### config.mk
export PLATFORM = ihp-sg13g2
export DESIGN_NAME = syscall_unit
export DESIGN_NICKNAME = d
export VERILOG_FILES = /design/src/rtl/syscall_pkg.sv /design/src/rtl/syscall_unit_hex_ascii.sv /design/src/rtl/syscall_unit.sv
export SDC_FILE = /design/constraint.sdc
export NUM_CORES = 1
export LEC_CHECK = 0
export BUFFER_PORTS_ARGS = -buffer_cell sg13g2_buf_4
export CORE_UTILIZATION = 49
export CTS_CLUSTER_SIZE = 6
export DETAILED_ROUTE_END_ITERATION = 8
export PLACE_DENSITY = 0.71
export SYNTH_ARGS = -nofsm -noshare
export SYNTH_HDL_FRONTEND = slang
export SYNTH_HIERARCHICAL = 1
export SYNTH_SLANG_ARGS = --single-unit
### constraint.sdc
create_clock -name clk -period 7.4 [get_ports clk]
set_clock_uncertainty 0.05 [all_clocks]
set_input_delay 1.48 -clock clk [delete_from_list [all_inputs] [get_ports clk]]
set_output_delay 1.48 -clock clk [all_outputs]
set_load 0.03 [all_outputs]
### src/rtl/syscall_pkg.sv
// Shared constants and the FSM state type for the syscall service unit.
package syscall_pkg;

    localparam logic [31:0] SYS_PRINT_INT = 32'd1;
    localparam logic [31:0] SYS_PRINT_STR = 32'd4;
    localparam logic [31:0] SYS_SBRK      = 32'd9;
    localparam logic [31:0] SYS_EXIT      = 32'd10;

    localparam logic [7:0] ASCII_NL = 8'h0A;

    typedef enum logic [2:0] {
        S_IDLE,
        S_INT_EMIT,
        S_STR_FETCH,
        S_STR_EMIT,
        S_SBRK,
        S_DONE,
        S_HALT
    } state_e;

endpackage

### src/rtl/syscall_unit_hex_ascii.sv
// Combinational nibble to lowercase hex ASCII character.
module hex_ascii (
    input  logic [3:0] nib,
    output logic [7:0] ascii
);

    always_comb begin
        if (nib < 4'd10) begin
            ascii = 8'h30 + {4'h0, nib};
        end else begin
            ascii = 8'h57 + {4'h0, nib};
        end
    end

endmodule

### src/rtl/syscall_unit.sv
// Syscall responder: print-int, print-string, sbrk and exit, stalling the core while busy.
// Optional simulation trace of accepted requests (and $finish after exit) with SYSCALL_TRACE_EN.
//
// state       | meaning
// S_IDLE      | waiting for req_valid, dispatch on code
// S_INT_EMIT  | streaming 8 hex digits of arg then newline
// S_STR_FETCH | word read of the string byte at ptr
// S_STR_EMIT  | streaming the fetched byte
// S_SBRK      | returning old heap pointer to $v0, bumping heap
// S_DONE      | one-cycle done pulse, core advances
// S_HALT      | exit taken, stall forever until reset
module syscall_unit
    import syscall_pkg::*;
#(
    parameter logic [31:0] HEAP_BASE   = 32'h0000_0080,
    parameter int          MAX_STR_LEN = 256
) (
    input  logic        clk,
    input  logic        reset,
    input  logic        req_valid,
    input  logic [31:0] req_code,
    input  logic [31:0] req_arg,
    output logic        busy,
    output logic        done,
    output logic        rf_we,
    output logic [31:0] rf_wdata,
    output logic        mem_rd,
    output logic [31:0] mem_addr,
    input  logic [31:0] mem_rdata,
    input  logic        mem_rvalid,
    output logic        tx_valid,
    output logic [7:0]  tx_data,
    input  logic        tx_ready,
    output logic        halt,
    output logic        err
);

    localparam int CNT_W = ($clog2(MAX_STR_LEN + 1) > 4) ? $clog2(MAX_STR_LEN + 1) : 4;

    state_e            state_q, state_d;
    logic [31:0]       arg_q, arg_d;
    logic [31:0]       ptr_q, ptr_d;
    logic [31:0]       heap_q, heap_d;
    logic [7:0]        byte_q, byte_d;
    logic [CNT_W-1:0]  cnt_q, cnt_d;
    logic [7:0]        hex_char;
    logic [7:0]        lane_byte;
    logic              busy_c;
    logic              err_c;

    // arg_q is shifted left per digit, so the current digit is always the top nibble
    hex_ascii u_hex (
        .nib   (arg_q[31:28]),
        .ascii (hex_char)
    );

    always_comb begin
        case (ptr_q[1:0])
            2'd0:    lane_byte = mem_rdata[7:0];
            2'd1:    lane_byte = mem_rdata[15:8];
            2'd2:    lane_byte = mem_rdata[23:16];
            default: lane_byte = mem_rdata[31:24];
        endcase
    end

    always_ff @(posedge clk or negedge reset) begin
        if (!reset) begin
            state_q <= S_IDLE;
            arg_q   <= '0;
            ptr_q   <= '0;
            heap_q  <= HEAP_BASE;
            byte_q  <= '0;
            cnt_q   <= '0;
        end else begin
            state_q <= state_d;
            arg_q   <= arg_d;
            ptr_q   <= ptr_d;
            heap_q  <= heap_d;
            byte_q  <= byte_d;
            cnt_q   <= cnt_d;
        end
    end

    always_comb begin
        state_d  = state_q;
        arg_d    = arg_q;
        ptr_d    = ptr_q;
        heap_d   = heap_q;
        byte_d   = byte_q;
        cnt_d    = cnt_q;
        busy_c   = 1'b0;
        err_c    = 1'b0;
        done     = 1'b0;
        rf_we    = 1'b0;
        rf_wdata = '0;
        mem_rd   = 1'b0;
        mem_addr = '0;
        tx_valid = 1'b0;
        tx_data  = '0;
        halt     = 1'b0;

        case (state_q)
            S_IDLE: begin
                if (req_valid) begin
                    busy_c = 1'b1;
                    arg_d  = req_arg;
                    ptr_d  = req_arg;
                    case (req_code)
                        SYS_PRINT_INT: begin
                            state_d = S_INT_EMIT;
                            cnt_d   = CNT_W'(9);
                        end
                        SYS_PRINT_STR: begin
                            state_d = S_STR_FETCH;
                            cnt_d   = CNT_W'(MAX_STR_LEN);
                        end
                        SYS_SBRK: state_d = S_SBRK;
                        SYS_EXIT: state_d = S_HALT;
                        default: begin
                            err_c   = 1'b1;
                            state_d = S_DONE;
                        end
                    endcase
                end
            end

            // cnt_q counts bytes still to send; the last one is the newline
            S_INT_EMIT: begin
                busy_c   = 1'b1;
                tx_valid = 1'b1;
                tx_data  = (cnt_q == CNT_W'(1)) ? ASCII_NL : hex_char;
                if (tx_ready) begin
                    cnt_d = cnt_q - CNT_W'(1);
                    arg_d = {arg_q[27:0], 4'h0};
                    if (cnt_q == CNT_W'(1)) begin
                        state_d = S_DONE;
                    end
                end
            end

            S_STR_FETCH: begin
                busy_c   = 1'b1;
                mem_rd   = 1'b1;
                mem_addr = {ptr_q[31:2], 2'b00};
                if (mem_rvalid) begin
                    byte_d  = lane_byte;
                    state_d = (lane_byte == 8'h00) ? S_DONE : S_STR_EMIT;
                end
            end

            S_STR_EMIT: begin
                busy_c   = 1'b1;
                tx_valid = 1'b1;
                tx_data  = byte_q;
                if (tx_ready) begin
                    ptr_d   = ptr_q + 32'd1;
                    cnt_d   = cnt_q - CNT_W'(1);
                    state_d = (cnt_q == CNT_W'(1)) ? S_DONE : S_STR_FETCH;
                end
            end

            S_SBRK: begin
                busy_c   = 1'b1;
                rf_we    = 1'b1;
                rf_wdata = heap_q;
                heap_d   = heap_q + ((arg_q + 32'd3) & ~32'd3);
                state_d  = S_DONE;
            end

            S_DONE: begin
                done    = 1'b1;
                state_d = S_IDLE;
            end

            S_HALT: begin
                busy_c = 1'b1;
                halt   = 1'b1;
            end

            default: state_d = S_IDLE;
        endcase
    end

    // request-driven outputs must read 0 while reset is held even with req_valid high
    assign busy = busy_c & reset;
    assign err  = err_c & reset;

`ifdef SYSCALL_TRACE_EN
    always @(posedge clk) begin
        if (reset) begin
            if (state_q == S_IDLE && req_valid) begin
                $display("syscall code=%0d arg=0x%08h", req_code, req_arg);
            end
            if (state_q == S_SBRK) begin
                $display("syscall sbrk returns 0x%08h", heap_q);
            end
            if (state_q == S_HALT) begin
                $finish;
            end
        end
    end
`endif

endmodule

==> impl_metrics.toml, run 1 <==
[logic_synthesis]
yosysSeqAreaShare_pct = 32.9
synth_cell_types = 34
netlist_area_sq_um = 17000
ys_warn_count = 4
ys_ff_latch = 114
synth_cells = 1313
syn_avg_cell_area_sq_um = 12.9

[routing]
vias = 9634
finalWirelength_um = 41000
wire_per_inst_um = 26.7
viasPerCell = 6.28
dr.pass1.iters = 5
metal2Wirelength_um = 20600
drc_errors = 0
metal3_wirelength_um = 19300
drt_iter0_markers = 569
wl_metal4_um = 1110
routed.top_layer = "Metal5"
ant_nets = 0

[sta]
hold_viol = 0
period_needed_ps = 4440
drv_fanout = 1
finalCritPeriodShare_pct = 60.0
tightest_slew_ps = 472
clock.fmax_ghz = 0.225
whs_ps = 231
final_max_slew_viol_count = 0
slew_headroom_pct = 81.2
grt_setup_unrepaired = "false"
fin_tns_setup_ps = 0
setup_viol = 0

[global_route]
gr-usage-all-layers_pct = 11.1
antenna_found_initial = 0
grt_pass1_vias = 9615
grt_pass1_wl_um = 63700
grt_max_degree = 17
grt_overflow = 0

[placed_design]
port_buffers = 175
gp_congestion = 0.615
dp.cells = 1471
dp_hpwl_um = 32600

[critical_path]
endpoint = "heap_q[31]"
worstSetupStartpointType = "flop"
timing.critical_path.arrival_ps = 4630
endpoint_kind = "flop"
regToRegSetupSlack_ps = 2960
worst_ep_required_time_ps = 7590
r2r-end = "heap_q[31]"
cp_max_fo = 8
crit_path_start = "arg_q[7]"
crit_type = "flop to flop"
timing.rr.start = "arg_q[7]"
r2r_cells = 24

[finish]
final_nets = 1623
final_cells = 1534
n_antenna_cell = 0
multi_input_area_sq_um = 9810
seq_area_sq_um = 5580
syn_to_final_growth_pct = 23.0
layout-drive-gt1-share_pct = 15.0
fillCellCount = 1813

[clocking]
cts_buffer_depth = 3
htreeDepth = 5
postCtsHoldBufs = 0
cts_tree = "done"
clk_pin_slew_ps = 20
numCtsBuffers = 49
clockRootBuffer = "buf_8"
clk_latency_ps = 360
post-cts-setup-buffers = 0
ctsResizeCount = 0
clock-sinks = 114

[min_path]
hold_path.class = "flop to flop"

[floorplanning]
die_w_um = 221
dieHeight_um = 221
coreArea_sq_um = 33700
initial_core_util_pct = 50.3
die-area_sq_um = 48900
ios = 180
num_rows = 48
tap_cells = 0

[job]
cap_violations = 0

[status]
status = "finished, violations left"
violations = "fanout limit"

[power_and_ir_drop]
p_leak_nw = 945
peakVddDrop_v = 0.00151
powerDensity_nw_per_um2 = 84.9
## cells in the final DEF, fill, tap and decap left out, types with 6 or more instances in the layout
master,count
o21ai_1,155
nor4_1,13
and4_1,7
nand3_1,47
nand4_1,17
buf_16,16
nand2b_1,13
xor2_1,11
xnor2_1,77
a221oi_1,16
buf_8,33
a21oi_1,97
and2_1,86
or2_1,14
dfrbpq_1,114
inv_1,112
a21o_1,25
nand2_1,132
mux2_1,26
nand3b_1,6
nor3_1,32
nor2_1,103
a22oi_1,52
nor2b_1,18
buf_4,175
mux4_1,8
buf_1,107
## worst min path at each step
stage               start    endpoint  slack [ps]  depth (start not counted)
2_1_floorplan  heap_q[31]  heap_q[31]         210                          1
3_5_place_dp    arg_q[14]   arg_q[14]         220                          2
6_report        arg_q[14]   arg_q[14]         230                          2
3_3_place_gp    arg_q[14]   arg_q[14]         220                          2
5_1_grt        heap_q[31]  heap_q[31]         240                          1
4_1_cts         arg_q[14]   arg_q[14]         230                          2
## state kept, by name, indices dropped and copies added, names as in the netlist
| name | flops |
|---|---|
| cnt_q | 9 |
| byte_q | 8 |
| ptr_q | 32 |
| state_q | 3 |
| arg_q | 32 |
| heap_q | 30 |
## cells in the mapped netlist
master | count | area, sq um
buf_4 | 4 | 58.1
tielo | 2 | 14.5
xnor2_1 | 77 | 1120
nor4_1 | 13 | 142
nand3_1 | 47 | 426
nand3b_1 | 6 | 76.2
tiehi | 1 | 7.26
nand2b_1 | 13 | 118
a21o_1 | 25 | 318
and4_1 | 7 | 102
nand2_1 | 132 | 958
buf_2 | 8 | 72.6
dfrbpq_1 | 114 | 5580
a21oi_2 | 3 | 43.5
o21ai_1 | 155 | 1410
and3_1 | 5 | 63.5
nor2b_1 | 18 | 163
mux4_1 | 8 | 305
or4_1 | 1 | 14.5
and2_1 | 86 | 780
a22oi_1 | 52 | 564
a221oi_1 | 16 | 232
nor4_2 | 3 | 65.3
or3_1 | 4 | 50.8
nand4_1 | 17 | 185
mux2_1 | 26 | 472
buf_1 | 112 | 813
a21oi_1 | 97 | 880
nor2_1 | 103 | 748
xor2_1 | 11 | 160
inv_1 | 98 | 533
buf_8 | 3 | 70.8
nor3_1 | 32 | 290
or2_1 | 14 | 127
## per-stage QoR
stage                     power (mW)  cell area [sq um]  util (%)  worst slack [ps]
after floorplan                0.822              17000         -              3530
after global placement         0.865              19300      57.2              3300
after detailed placement       0.866              19300      57.2              3100
after CTS                       1.77              20900      61.9              3080
after global routing            1.82              20900      61.9              2660
final                           1.77              20900      61.9              2960
## worst max-delay path: stages, from the launching register on
cell and delay, ps:
dfrbpq_1 250, nand4_1 260, nor4_2 210, and2_1 240
nand4_1 260, a221oi_1 250, nand3_1 130, o21ai_1 180
o21ai_1 140, nand2_1 90, nand3_1 90, a221oi_1 320
o21ai_1 110, a221oi_1 340, o21ai_1 160, a21oi_2 130
o21ai_1 110, a21oi_2 100, o21ai_1 130, a21oi_1 160
mux2_1 190, nor2_1 100, a21o_1 130, a21o_1 110
xnor2_1 80
## metal layers
| metal | vias to the layer above | track usage, % |
|---|---|---|
| Metal5 | - | 0 |
| Metal4 | 4 | 0.0988 |
| Metal3 | 257 | 18.7 |
| Metal2 | 4419 | 26.1 |
| Metal1 | 4954 | - |
## layout make-up
class | instances | area share, %
Multi-Input combinational cell | 971 | 47.0
Sequential cell | 114 | 26.8
Timing Repair Buffer | 282 | 15.9
Clock buffer | 49 | 7.21
Inverter | 98 | 2.56
Clock inverter | 14 | 0.365
Tie cell | 6 | 0.209
## power by group
part / internal (mW) / total (mW) / switching, mW
sequential: 0.802 / 0.802 / 0.000339
combinational: 0.0337 / 0.0579 / 0.0239
clock: 0.645 / 0.911 / 0.266
## cells by family (layout without fill, tap and decap cells)
family                    count (synthesis)  in the layout  synth area share, %
other                                     3              6                0.128
buffers and inverters                   225            443                 9.13
and+or+nand+nor                         501            501                 25.4
AOI/OAI and AO/OA                       348            348                 20.3
xor gates and xnor gates                 88             88                 7.53
muxes                                    34             34                 4.58
DFF                                     114            114                 32.9
Power figures use the tool's default switching activity.
==> inputs of run 2 (changes only) <==
PLACE_DENSITY = 0.74   (was 0.71)
clock period = 3.91 ns   (was 7.4 ns; I/O delays follow)
==> impl_metrics.toml, run 2 (synthesis gave the netlist of run 1 again) <==
[status]
status = "finished, violations left"
violations = "fanout limit"

[critical_path]
cp_slowest_cell = "a221oi_1"
worst_ep_required_time_ps = 4100
cp_common_cell = "o21ai_1"
worstSetupStartpointType = "flop"
endpoint_kind = "flop"
timing.critical_path.arrival_ps = 4080
slowest_delay_ps = 220
cp_max_fo = 4
crit_type = "flop to flop"

[placed_design]
port_buffers = 175
gp_congestion = 0.620
placed_area_sq_um = 19400
dp_hpwl_um = 32600

[clocking]
clk_latency_ps = 370
clockRootBuffer = "buf_8"
cts_buffer_depth = 3
clock-sinks = 114
htreeDepth = 5
postCtsHoldBufs = 0
numCtsBuffers = 49
clk_pin_slew_ps = 20
cts_tree = "done"

[power_and_ir_drop]
peakVddDrop_v = 0.00615
powerDensity_nw_per_um2 = 157
swShare_pct = 16.1
sequentialPowerShare_pct = 45.5
switchingPower_mw = 0.536
combPwrFrac_pct = 3.3
pwr-share-clk_pct = 51.2
p_leak_nw = 919
internal-power_mw = 2.80
p_total_mw = 3.34

[routing]
drt_iter0_markers = 703
drc_errors = 0
wire_per_inst_um = 26.5
ant_nets = 0
viasPerCell = 6.32
dr.pass1.iters = 5
finalWirelength_um = 41900
vias = 9982

[global_route]
grt_overflow = 0
grt_pass1_wl_um = 63300
grt_pass1_vias = 9508
antenna_found_initial = 0
gr-usage-all-layers_pct = 11.0
grt_max_degree = 17

[floorplanning]
num_rows = 48
coreArea_sq_um = 33700
initial_core_util_pct = 50.3
tap_cells = 0
die_w_um = 221
dieHeight_um = 221
die-area_sq_um = 48900
ios = 180

[finish]
n_antenna_cell = 0
postLayoutCellArea_sq_um = 21300
final_common_cell = "buf_4"
biggestRegsByFlops = "arg_q (32), ptr_q (32), heap_q (30)"
final_nets = 1668
layout-drive-gt1-share_pct = 16.4
layout_common_cells = "177 x buf_4, 155 x o21ai_1, 142 x buf_1"
syn_to_final_growth_pct = 25.5

[sta]
finalCritPeriodShare_pct = 99.5
tightest_slew_ps = 638
setup_viol = 0
slew_headroom_pct = 74.5
fin_tns_setup_ps = 0
hold_viol = 0
drv_fanout = 1
final_max_slew_viol_count = 0
clock.fmax_ghz = 0.257
grt_setup_unrepaired = "true"
period_needed_ps = 3890

[job]
cap_violations = 0

[min_path]
hold_path.class = "flop to flop"
==> run 2: cell count changes in the layout (fill, tap and decap cells not counted), moves of 4 or more <==
cell / before / now
dfrbpq_2: 0 / 4
dfrbpq_1: 114 / 110
buf_2: 0 / 8
nor2_1: 103 / 99
buf_1: 107 / 142
nor2_2: 0 / 4
==> run 2: final timing paths <==
path | startpoint | endpoint | slack [ps] | cells after the start
setup / recovery | arg_q[7] | heap_q[31] | 20 | 27
hold / removal | heap_q[31] | heap_q[31] | 240 | 1
setup reg to reg | arg_q[7] | heap_q[31] | 20 | 27
hold reg to reg | heap_q[31] | heap_q[31] | 240 | 1
max in group asynchronous | reset | heap_q[6] | 1850 | 6
min in group asynchronous | reset | ptr_q[25] | 820 | 2
==> run 2: cell type report <==
class                           count  area [sq um]
Clock inverter                     14          76.2
Clock buffer                       49          1500
Sequential cell                   114          5590
Timing Repair Buffer              327          3670
Tie cell                            6          43.5
Inverter                           98           533
Fill cell                        1799         12400
Multi-Input combinational cell    971          9870
==> run 2: power by group through the flow <==
stage	sequential (mW)	clock [mW]	combinational, mW
after global routing	1.52	1.79	0.119
after global placement	1.53	0	0.108
after floorplan	1.53	0	0.0262
after CTS	1.52	1.72	0.110
after detailed placement	1.53	0	0.110
final	1.52	1.71	0.110
==> run 2: stage by stage <==
| stage | utilization (%) | std cells | hold WS, ps | setup WS (ps) |
|---|---|---|---|---|
| 5_1_grt | 63.2 | 1579 | 260 | -200 |
| 3_3_place_gp | 57.5 | 1483 | 228 | 23.8 |
| 6_report | 63.2 | 1579 | 236 | 20.1 |
| 2_1_floorplan | - | 1316 | 209 | 225 |
| 3_5_place_dp | 57.5 | 1483 | 229 | -138 |
| 4_1_cts | 62.4 | 1554 | 238 | 55.6 |
==> run 2: per-layer routing <==
metal	vias to the layer above	global-route usage [%]	routed length, um
Metal1	5044	-	-
Metal2	4590	26.6	20800
Metal3	342	18.1	19200
Metal4	6	0.153	1850
Metal5	-	0	42
==> run 2: worst max-delay path: cells and delay by family, from the launching register on <==
kind | cells | cell delay, ps
compound gates | 15 | 1880
simple gates | 6 | 890
buf+inv | 4 | 510
flops | 1 | 180
mux | 1 | 180
xor+xnor | 1 | 80
==> run 2: timing repair <==
action / CTS / global route
setup buffers: 8 / 25
pin swaps: 6 / 31
gates resized for setup: 0 / 23
setup endpoints to repair: 2 / 8
==> inputs of run 3 (changes only) <==
clock period = 3.5 ns   (was 3.91 ns; I/O delays follow)
==> impl_metrics.toml, run 3 (synthesis gave the netlist of run 1 again) <==
[power_and_ir_drop]
peakVddDrop_v = 0.00513
p_leak_nw = 862
swShare_pct = 16.1
switchingPower_mw = 0.601
internal-power_mw = 3.13
sequentialPowerShare_pct = 45.4
powerDensity_nw_per_um2 = 167
combPwrFrac_pct = 3.3
pwr-share-clk_pct = 51.2

[critical_path]
worstSetupStartpointType = "flop"
endpoint_kind = "flop"
cp_common_cell = "o21ai_1"
timing.critical_path.arrival_ps = 4160
regToRegSetupSlack_ps = -460
r2r-end = "heap_q[31]"
crit_path_start = "arg_q[7]"
cp_max_fo = 6
r2r_cells = 33
crit_type = "flop to flop"
slowest_delay_ps = 190
worst_ep_required_time_ps = 3700
endpoint = "heap_q[31]"
cp_slowest_cell = "o21ai_1"
timing.rr.start = "arg_q[7]"

[routing]
metal2Wirelength_um = 21600
dr.pass1.iters = 5
metal3_wirelength_um = 19300
vias = 10468
wl_metal4_um = 2130
ant_nets = 0
drt_iter0_markers = 652
viasPerCell = 6.11
drc_errors = 0
wire_per_inst_um = 25.2
finalWirelength_um = 43100

[floorplanning]
initial_core_util_pct = 50.3
num_rows = 48
die-area_sq_um = 48900
coreArea_sq_um = 33700
die_w_um = 221
tap_cells = 0
dieHeight_um = 221
ios = 180

[finish]
biggestRegsByFlops = "arg_q (32), ptr_q (32), heap_q (30)"
final_nets = 1802
layout-drive-gt1-share_pct = 17.2
layout_common_cells = "248 x buf_1, 177 x buf_4, 155 x o21ai_1"
syn_to_final_growth_pct = 32.1
fillCellCount = 1757
final_common_cell = "buf_1"
n_antenna_cell = 0
postLayoutCellArea_sq_um = 22400

[global_route]
grt_pass1_wl_um = 67000
gr-usage-all-layers_pct = 11.6
antenna_found_initial = 0
grt_overflow = 0
grt_pass1_vias = 10107
grt_max_degree = 17

[sta]
finalCritPeriodShare_pct = 113
whs_ps = 229
slew_headroom_pct = 77.4
hold_viol = 0
period_needed_ps = 3960
drv_fanout = 1
final_max_slew_viol_count = 0
clock.fmax_ghz = 0.253
setup_viol = 6
grt_setup_unrepaired = "true"
fin_ws_ps = -458
tightest_slew_ps = 566

[min_path]
hold_path.class = "flop to flop"
min_path_cells = 1
hp-start = "heap_q[31]"

[status]
status = "finished, violations left"
violations = "fanout limit, setup timing"

[clocking]
clk_pin_slew_ps = 30
clk_latency_ps = 370
postCtsHoldBufs = 0
clockRootBuffer = "buf_8"
numCtsBuffers = 49
clock-sinks = 114
cts_tree = "done"
htreeDepth = 5
cts_buffer_depth = 3

[placed_design]
gp_congestion = 0.631
dp_hpwl_um = 33100
placed_area_sq_um = 20000
port_buffers = 175

[job]
cap_violations = 0
[run 3: cell count changes in the layout (fill, tap and decap cells not counted), sizes merged]
cell and change:
buf +134
[run 3: worst min-delay path by stage]
stage	endpoint
global route	heap_q[31]
finish	heap_q[31]
floorplan	heap_q[31]
detailed placement	heap_q[31]
CTS	heap_q[31]
global placement	heap_q[31]
[run 3: cell type report]
type                    instances  area (sq um)  area share [%]
clock buffers                  49          1500            6.71
clock inverters                14          76.2           0.340
inverters                      98           533            2.38
multi-input cells             971          9910            44.2
flip-flops and latches        114          5590            24.9
tie cells                       6          43.5           0.194
repair buffers                461          4750            21.2
[run 3: worst max-delay path: cells and delay by family, from the launching register on]
kind | cells | cell delay, ps
xor+xnor | 1 | 80
simple gates | 5 | 660
buf+inv | 9 | 1020
flops | 1 | 180
compound gates | 18 | 1850
[run 3: timing repair]
item | 4_1_cts | 5_1_grt
pin swaps | 44 | 40
resized for setup | 18 | 35
setup buffers | 75 | 32
endpoints found under the setup margin | 5 | 13
[run 3: power groups by stage]
stage | Clock (mW) | Combinational [mW] | Sequential, mW
after floorplan | 0 | 0.0292 | 1.71
after global placement | 0 | 0.122 | 1.71
after detailed placement | 0 | 0.124 | 1.71
after CTS | 1.92 | 0.124 | 1.70
after global routing | 2.00 | 0.134 | 1.70
final | 1.91 | 0.125 | 1.70
[run 3: layer usage]
metal | track usage, % | up-vias | share of wire, %
Metal1 | - | 5313 | -
Metal2 | 28.9 | 4764 | 50
Metal3 | 18.2 | 385 | 45
Metal4 | 0.413 | 6 | 4.9
Metal5 | 0 | - | 0.10
[run 3: metrics by stage]
stage	setup TNS [ps]	setup slack [ps]	utilization (%)	total power [mW]	std cells
after floorplan	-137	-137	-	1.74	1316
after global placement	-156	-85.8	59.3	1.83	1562
after detailed placement	-468	-232	59.3	1.83	1562
after CTS	-436	-150	65.8	3.74	1699
after global routing	-3380	-705	66.5	3.83	1713
final	-1410	-458	66.5	3.73	1713
